[config.mk]
export PLATFORM = asap7
export DESIGN_NAME = pipe_stage_hs
export DESIGN_NICKNAME = d
export VERILOG_FILES = /design/src/rtl/pipe_stage_hs.sv
export SDC_FILE = /design/constraint.sdc
export NUM_CORES = 1
export LEC_CHECK = 0
export BUFFER_PORTS_ARGS = -buffer_cell BUFx2_ASAP7_75t_R
export CAP_MARGIN = 5
export CORE_ASPECT_RATIO = 2
export CORE_MARGIN = 2.5
export CORE_UTILIZATION = 50
export CORNER = TC
export CTS_CLUSTER_DIAMETER = 10
export DETAILED_ROUTE_END_ITERATION = 8
export GPL_TIMING_DRIVEN = 0
export PLACE_DENSITY = 0.86
export SLEW_MARGIN = 20
export SYNTH_ARGS = -nofsm -noshare
export SYNTH_HDL_FRONTEND = slang
export SYNTH_SLANG_ARGS = --single-unit
[constraint.sdc]
# times in ps, capacitances in fF
create_clock -name clk -period 270 [get_ports clk]
set_input_delay 40.5 -clock clk [delete_from_list [all_inputs] [get_ports clk]]
set_output_delay 40.5 -clock clk [all_outputs]
set_load 10 [all_outputs]
[src/rtl/pipe_stage_hs.sv]
// Handshaked pipeline-stage register with flush/NOP insertion, optional
// 2-entry skid buffer (registered in_ready) and a saturating stall counter.
module pipe_stage_hs #(
  parameter int unsigned      WIDTH     = 16,
  parameter logic [WIDTH-1:0] NOP_VALUE = '0,
  parameter bit               SKID      = 1'b1,
  parameter int unsigned      CNT_WIDTH = 16
) (
  input  logic                 clk,
  input  logic                 reset,
  input  logic                 in_valid,
  output logic                 in_ready,
  input  logic [WIDTH-1:0]     in_data,
  output logic                 out_valid,
  input  logic                 out_ready,
  output logic [WIDTH-1:0]     out_data,
  input  logic                 flush,
  input  logic                 stat_clear,
  output logic [CNT_WIDTH-1:0] stall_cnt
);

  // State is the number of held entries; ST_SKID is only reachable with SKID=1.
  typedef enum logic [1:0] {
    ST_EMPTY = 2'd0,
    ST_FULL  = 2'd1,
    ST_SKID  = 2'd2
  } state_t;

  state_t               state;
  state_t               state_nxt;
  logic [WIDTH-1:0]     main_q;
  logic [WIDTH-1:0]     main_nxt;
  logic [WIDTH-1:0]     skid_q;
  logic [WIDTH-1:0]     skid_nxt;
  logic [CNT_WIDTH-1:0] cnt_q;
  logic                 in_fire;
  logic                 out_fire;

  assign out_valid = (state != ST_EMPTY);
  assign out_data  = main_q;
  assign stall_cnt = cnt_q;
  assign in_fire   = in_valid & in_ready;
  assign out_fire  = out_valid & out_ready;

  // Upstream ready: state-only in skid mode, pass-through of out_ready otherwise.
  always_comb begin
    if (SKID) begin
      in_ready = !reset && (state != ST_SKID);
    end else begin
      in_ready = !reset && (!out_valid || out_ready);
    end
  end

  // Next-state and payload steering; main is always the older entry.
  always_comb begin
    state_nxt = state;
    main_nxt  = main_q;
    skid_nxt  = skid_q;
    if (flush) begin
      state_nxt = ST_EMPTY;
      main_nxt  = NOP_VALUE;
      skid_nxt  = NOP_VALUE;
    end else begin
      unique case (state)
        ST_EMPTY: begin
          if (in_fire) begin
            state_nxt = ST_FULL;
            main_nxt  = in_data;
          end
        end
        ST_FULL: begin
          if (in_fire && out_fire) begin
            main_nxt = in_data;
          end else if (in_fire) begin
            // Only reachable with SKID=1: single-register mode cannot accept
            // while full unless the held payload leaves in the same cycle.
            state_nxt = ST_SKID;
            skid_nxt  = in_data;
          end else if (out_fire) begin
            state_nxt = ST_EMPTY;
            main_nxt  = NOP_VALUE;
          end
        end
        ST_SKID: begin
          if (out_fire) begin
            state_nxt = ST_FULL;
            main_nxt  = skid_q;
          end
        end
        default: begin
          state_nxt = ST_EMPTY;
          main_nxt  = NOP_VALUE;
        end
      endcase
    end
  end

  // State and payload registers.
  always_ff @(posedge clk) begin
    if (reset) begin
      state  <= ST_EMPTY;
      main_q <= NOP_VALUE;
      skid_q <= NOP_VALUE;
    end else begin
      state  <= state_nxt;
      main_q <= main_nxt;
      skid_q <= skid_nxt;
    end
  end

  // Saturating count of cycles where a live payload is held back downstream.
  always_ff @(posedge clk) begin
    if (reset || stat_clear) begin
      cnt_q <= '0;
    end else if (out_valid && !out_ready && (cnt_q != '1)) begin
      cnt_q <= cnt_q + CNT_WIDTH'(1);
    end
  end

endmodule
==> results.md, run 1 <==
- Largest net degree at the start of global routing: 15
- Mean post-synth cell area: 0.1249 um2
- Weighted congestion reported at the end of routability-driven placement: 0.5080
- Worst reg2reg setup slack: 4 ps
- CP startpoint kind: register
- Endpoint class of the critical path: register
- Delay of the slowest critical-path stage: 61 ps
- FF+latch count, synth: 50
- Placeable core region: 66.13 um2
- Clock tree sinks: 50
- Worst min-delay path class: input port to register
- CTS tree: done
- Total nets after synthesis: 298
- Number of remaining DRC errors: 0
- Wire length of the first global-routing pass: 1171 um
- Worst vdd ir: 9.040 mV
- Layout Cells excl Fill: 449
- Die Footprint: 182.0 um2
- Distinct cell type count after synthesis: 27
- Effective utilization at floorplan: 52.14%
- Fill cell count: 350
- Clock network latency to the later pin of the worst-skew pair: 58 ps
- Cell row count: 42
- H-tree Lvls: 2
- Multi-input combinational cell area: 16.61 um2
- Routed len/inst: 1.759 um
- Number of nets in the layout: 386
- Vias in the first global route: 2457
- Crit Path Category: register to register
- Footprint of the flip-flops and latches: 14.58 um2
- I/O Buffers: 54
- Final Max Tran Viols: 0
- Number of cells produced by synthesis: 276
- Period utilization: 98.67%
- Final setup fails: 0
- Die H: 16.74 um
- Total I/O pin count: 56
- Final non-filler cell area: 44.86 um2
- Routed via count: 2674
- DRT antenna net count: 0
- Standby leakage power: 44.22 nW
- Worst setup slack after placement: -20.09 ps
- Total of max-cap violations: 0
- CTS clock-pin slew for the worst setup and hold paths: 27 ps
- Total gr overflow: 0
- Cell Pwr Density: 9255 mW/mm2
- GRT Overall Usage: 4.971%
- Detailed Route Iter0 Violations: 91
- Slowest cell on the critical path: DFFHQNx1_ASAP7_75t_R
- Yosys warning count: 1
- Sequential element share of the synthesized area: 42.28%
- Initial DRT Pass Iterations: 6
- Total half-perimeter wirelength after legalization and detailed placement: 586.7 um
- Status: finished clean
- Final WL: 790 um
- Max Clock Freq: 3754 MHz
- Most common cell type on the critical path: OR4x1_ASAP7_75t_R
- Worst endpoint data arrival time: 315 ps
- Minimum hold slack: 11.99 ps
- Vias per cell: 5.955
- WP buf/inv: 1
- Hold Vio Cnt, Final: 0
- Root buffer cell: BUFx4_ASAP7_75t_R
- Worst path setup slack after routing: 3.585 ps
- Placed Instance Area: 40.87 um2
- Antenna cell count: 0
- Cells along the critical path: OR4x1, OR4x1, BUFx6f, AND3x4, XNOR2x2, AND2x2
- Remaining max-slew budget at the tightest pin: 83.04%
- Family with the most delay on the worst path: simple AND/OR/NAND/NOR gates
- Post-synthesis instance area: 34.48 um2
- Clock period minus final worst setup slack: 266.4 ps
- Die width: 10.87 um
- Number of cells after detailed placement: 414
- Cts bufs inserted: 5
- Layout area overhead: 30.10%
- Worst EP required: 319 ps
- Maximum fanout along the worst path: 5
- Worst-margin pin slew: 54.26 ps
- Setup skew after layout: 3.477 ps
- Share of cells above drive strength 1: 41.10%
- Max Buffers Root-to-Sink: 2
-- layout by cell type (no fill, tap or decap), drive strengths merged --
cell    netlist  final
AND2         11     11
AND3         24     24
AND4          2      2
AO21          5      5
AO22          1      1
AO221        16     16
AO32          1      1
AOI21         3      3
BUF          16    105
DFFHQN       50     50
INV          54     54
NAND2        38     38
NAND3         1      1
NOR2          7      7
NOR3          2      2
OA21          1      1
OA211        18     18
OAI21         5      5
OR2           2      2
OR3           6      6
OR4           5      5
OR5           2      2
XNOR2         6      6
-- layer usage --
metal | track usage, % | routed length, um | vias to the layer above
M1 | - | - | 1088
M2 | 8.563 | 261 | 1413
M3 | 10.74 | 411 | 146
M4 | 2.567 | 77 | 27
M5 | 2.256 | 39 | 0
M6 | 0 | 0 | 0
M7 | 0 | 0 | -
-- report_power, final --
| part | internal, mW | switching (mW) |
|---|---|---|
| Sequential | 0.223 | 0.00274 |
| Clock | 0.0595 | 0.0678 |
| Combinational | 0.0245 | 0.0375 |
| Total | 0.307 | 0.108 |
-- per-stage QoR --
step	utilization [%]	power [mW]	TNS, ps
5_1_grt	67.84	0.4252	-3.163
3_3_place_gp	61.79	0.2925	-213.2
6_report	67.84	0.4152	0
2_1_floorplan	-	0.2780	0
4_1_cts	65.19	0.4136	0
3_5_place_dp	61.79	0.2930	-306.9
-- registers in the layout (all words and copies together), names as in the netlist --
signal and flops:
skid_q 16, state 2, out_data 16, stall_cnt 16
-- area by class of cell --
cell class,count,area share [%]
Inverter,54,5.297
Buffer,15,3.315
Sequential cell,50,32.50
Timing Repair Buffer,82,14.40
Clock buffer,8,2.015
Tap cell,84,5.460
Multi-Input combinational cell,156,37.02
-- cells in the mapped netlist (all sizes together) --
cell type / n / share of area (%)
OA211: 18 / 6.1
XNOR2: 6 / 2.8
AO21: 5 / 1.3
NAND2: 38 / 9.6
OR5: 2 / 0.68
OAI21: 5 / 1.7
NOR3: 2 / 0.93
AO32: 1 / 0.34
AO22: 1 / 0.38
DFFHQN: 50 / 42
AND3: 24 / 6.1
OR2: 2 / 0.51
BUF: 16 / 3.7
AO221: 16 / 6.8
INV: 54 / 6.8
AND2: 11 / 2.8
NOR2: 7 / 1.8
NAND3: 1 / 0.47
OA21: 1 / 0.30
OR4: 5 / 1.5
AOI21: 3 / 1.0
OR3: 6 / 1.6
AND4: 2 / 0.59
-- kinds of logic after synthesis --
group                  after synthesis  synth area share, %
AND/OR/NAND/NOR                    100                26.55
buffers and inverters               70                10.53
AO/OA/AOI/OAI                       50                17.84
flip-flops                          50                42.28
XOR/XNOR                             6                2.791
-- repair_timing --
item	in CTS	in global routing
setup buffers	11	16
hold buffers	0	0
pin swaps	3	6
resized for setup	12	11
cloned	0	1
setup endpoints to repair	33	32
-- worst paths after layout --
path	to	start	cells after the start
setup / recovery	stall_cnt[1]$_SDFFE_PP0P_	stall_cnt[2]$_SDFFE_PP0P_	6
hold / removal	skid_q[6]$_SDFFE_PP0P_	in_data[6]	2
setup reg to reg	stall_cnt[1]$_SDFFE_PP0P_	stall_cnt[2]$_SDFFE_PP0P_	6
hold reg to reg	out_data[9]$_SDFFE_PP0P_	out_data[9]$_SDFFE_PP0P_	2
Note: power is estimated with default switching activity, not from simulation.
==> inputs of run 2 (changes only) <==
CORE_ASPECT_RATIO = default   (was 2)
==> results.md, run 2 (synthesized netlist as in run 1, its figures left out) <==
- Worst hold path depth: 3
- Total of max-cap violations: 0
- Beginning of the critical path: state[1]$_SDFFE_PP0P_
- Worst reg2reg setup slack: -6 ps
- Final Max Tran Viols: 0
- DRT antenna net count: 0
- Hold Startpoint: out_ready
- R2r endpoint: stall_cnt[14]$_SDFFE_PP0P_
- Routed via count: 2600
- Die H: 13.30 um
- Slowest cell on the critical path: DFFHQNx1_ASAP7_75t_R
- Switching power: 111.2 uW
- Fraction of power spent switching nets: 25.58%
- Largest net degree at the start of global routing: 16
- Worst endpoint data arrival time: 334 ps
- Vias per cell: 6.205
- Root buffer cell: BUFx2_ASAP7_75t_R
- Number of nets in the layout: 380
- Total I/O pin count: 56
- Effective utilization at floorplan: 51.53%
- Remaining max-slew budget at the tightest pin: 82.79%
- Critical R2R Launch: state[1]$_SDFFE_PP0P_
- Total gr overflow: 0
- Antenna cell count: 0
- Cell-internal power: 323.3 uW
- Worst EP required: 328 ps
- M4 Wirelength: 81 um
- Clock period minus final worst setup slack: 275.9 ps
- Vias in the first global route: 2352
- Endpoint class of the critical path: register
- Total half-perimeter wirelength after legalization and detailed placement: 544 um
- Cell row count: 30
- Final setup fails: 4
- Max Clock Freq: 3624 MHz
- Worst hold path endpoint: state[1]$_SDFFE_PP0P_
- Worst-margin pin slew: 55.09 ps
- Cell Pwr Density: 9928 mW/mm2
- Wire length on M2: 282 um
- Initial DRT Pass Iterations: 4
- Die width: 13.30 um
- Placed Instance Area: 40.17 um2
- Most common cell type on the critical path: OR4x1_ASAP7_75t_R
- Share of cells above drive strength 1: 40.39%
- Number of remaining DRC errors: 0
- Proportion of power drawn by combinational gates: 13.9%
- Cts bufs inserted: 5
- Leading cell type in the layout, fill and taps excluded: BUFx2_ASAP7_75t_R
- Final non-filler cell area: 43.77 um2
- R2R depth: 6
- Layout area overhead: 26.93%
- Worst path setup slack after routing: -5.906 ps
- GRT Overall Usage: 4.813%
- Clock network latency to the later pin of the worst-skew pair: 60 ps
- Worst vdd ir: 3.597 mV
- Clock tree sinks: 50
- Setup repair after global routing missed its margin: yes
- Max Buffers Root-to-Sink: 2
- Total negative setup slack: -12.84 ps
- Routed length on M3: 339 um
- Period utilization: 102.2%
- Failing checks: setup timing
- Final WL: 755 um
- Weighted congestion reported at the end of routability-driven placement: 0.5379
- CP startpoint kind: register
- Clock group share of total power: 34.3%
- Setup skew after layout: 8.382 ps
- Routed len/inst: 1.802 um
- Worst min-delay path class: input port to register
- Final core utilization: 65.40%
- Standby leakage power: 43.21 nW
- Detailed Route Iter0 Violations: 95
- Delay of the slowest critical-path stage: 67 ps
- Family with the most delay on the worst path: simple AND/OR/NAND/NOR gates
- WP buf/inv: 1
- Status: complete, but fails checks
- Cells along the critical path: BUFx3, AO21x2, OR4x1, OR3x2, OR4x1, AND3x2
- I/O Buffers: 54
- Placeable core region: 66.92 um2
- Crit Path Category: register to register
- Hold buffer count at cts: 0
- CTS tree: done
- Die Footprint: 177.0 um2
- Wire length of the first global-routing pass: 1123 um
- CTS clock-pin slew for the worst setup and hold paths: 50 ps
- Hold Vio Cnt, Final: 0
- Part of the power in registers: 51.8%
- Most frequent cells in the layout: BUFx2_ASAP7_75t_R (64), INVx1_ASAP7_75t_R (53), DFFHQNx1_ASAP7_75t_R (50), NAND2x1_ASAP7_75t_R (38), BUFx3_ASAP7_75t_R (29)
- H-tree Lvls: 2
- Maximum fanout along the worst path: 6
==> run 2: timing repair <==
action / 4_1_cts / 5_1_grt
cloned: 0 / 1
pin swaps: 5 / 7
setup buffers: 15 / 6
setup endpoints to repair: 39 / 35
resized for setup: 14 / 6
==> run 2: worst max-delay path by stage <==
stage	to	slack, ps	cells after the start
3_5_place_dp	out_data[3]$_SDFFE_PP0P_	-21	6
5_1_grt	in_ready	-8	5
4_1_cts	stall_cnt[14]$_SDFFE_PP0P_	-2	6
6_report	stall_cnt[14]$_SDFFE_PP0P_	-6	6
2_1_floorplan	stall_cnt[5]$_SDFFE_PP0P_	2	7
3_3_place_gp	out_data[3]$_SDFFE_PP0P_	-18	6
==> run 2: final cells by class <==
class | instances | area, um2
Buffer | 15 | 1.327
Clock buffer | 8 | 1.123
Fill cell | 325 | 23.15
Inverter | 54 | 2.377
Multi-Input combinational cell | 156 | 16.66
Sequential cell | 50 | 14.58
Tap cell | 60 | 1.750
Timing Repair Buffer | 76 | 5.949
==> run 2: tightest hold or removal path, stage by stage <==
cell and delay, ps:
BUFx3_ASAP7_75t_R 18, OAI21x1_ASAP7_75t_R 9, AND2x2_ASAP7_75t_R 18
==> run 2: metrics by stage <==
| step | cells | worst slack, ps | hold WS, ps | power [mW] |
|---|---|---|---|---|
| 4_1_cts | 413 | -2.493 | 3.839 | 0.4352 |
| 2_1_floorplan | 276 | 1.970 | 57.37 | 0.2780 |
| 6_report | 419 | -5.906 | 3.211 | 0.4345 |
| 3_5_place_dp | 390 | -20.69 | 62.58 | 0.2928 |
| 3_3_place_gp | 390 | -18.17 | 61.54 | 0.2923 |
| 5_1_grt | 419 | -8.431 | 2.465 | 0.4430 |
==> run 2: metal layers <==
| layer | up-vias | GRT usage (%) | share of wire, % |
|---|---|---|---|
| M4 | 37 | 2.641 | 11 |
| M3 | 145 | 8.923 | 45 |
| M7 | - | 0 | 0 |
| M2 | 1341 | 9.811 | 37 |
| M1 | 1077 | - | - |
| M5 | 0 | 2.284 | 6.8 |
| M6 | 0 | 0 | 0 |
==> run 2: power groups by stage <==
stage               clock network [mW]  registers [mW]  logic (mW)
floorplan                            0           0.235      0.0425
global placement                     0           0.236      0.0566
detailed placement                   0           0.236      0.0571
CTS                              0.150           0.225      0.0601
global route                     0.155           0.225      0.0625
finish                           0.149           0.225      0.0603
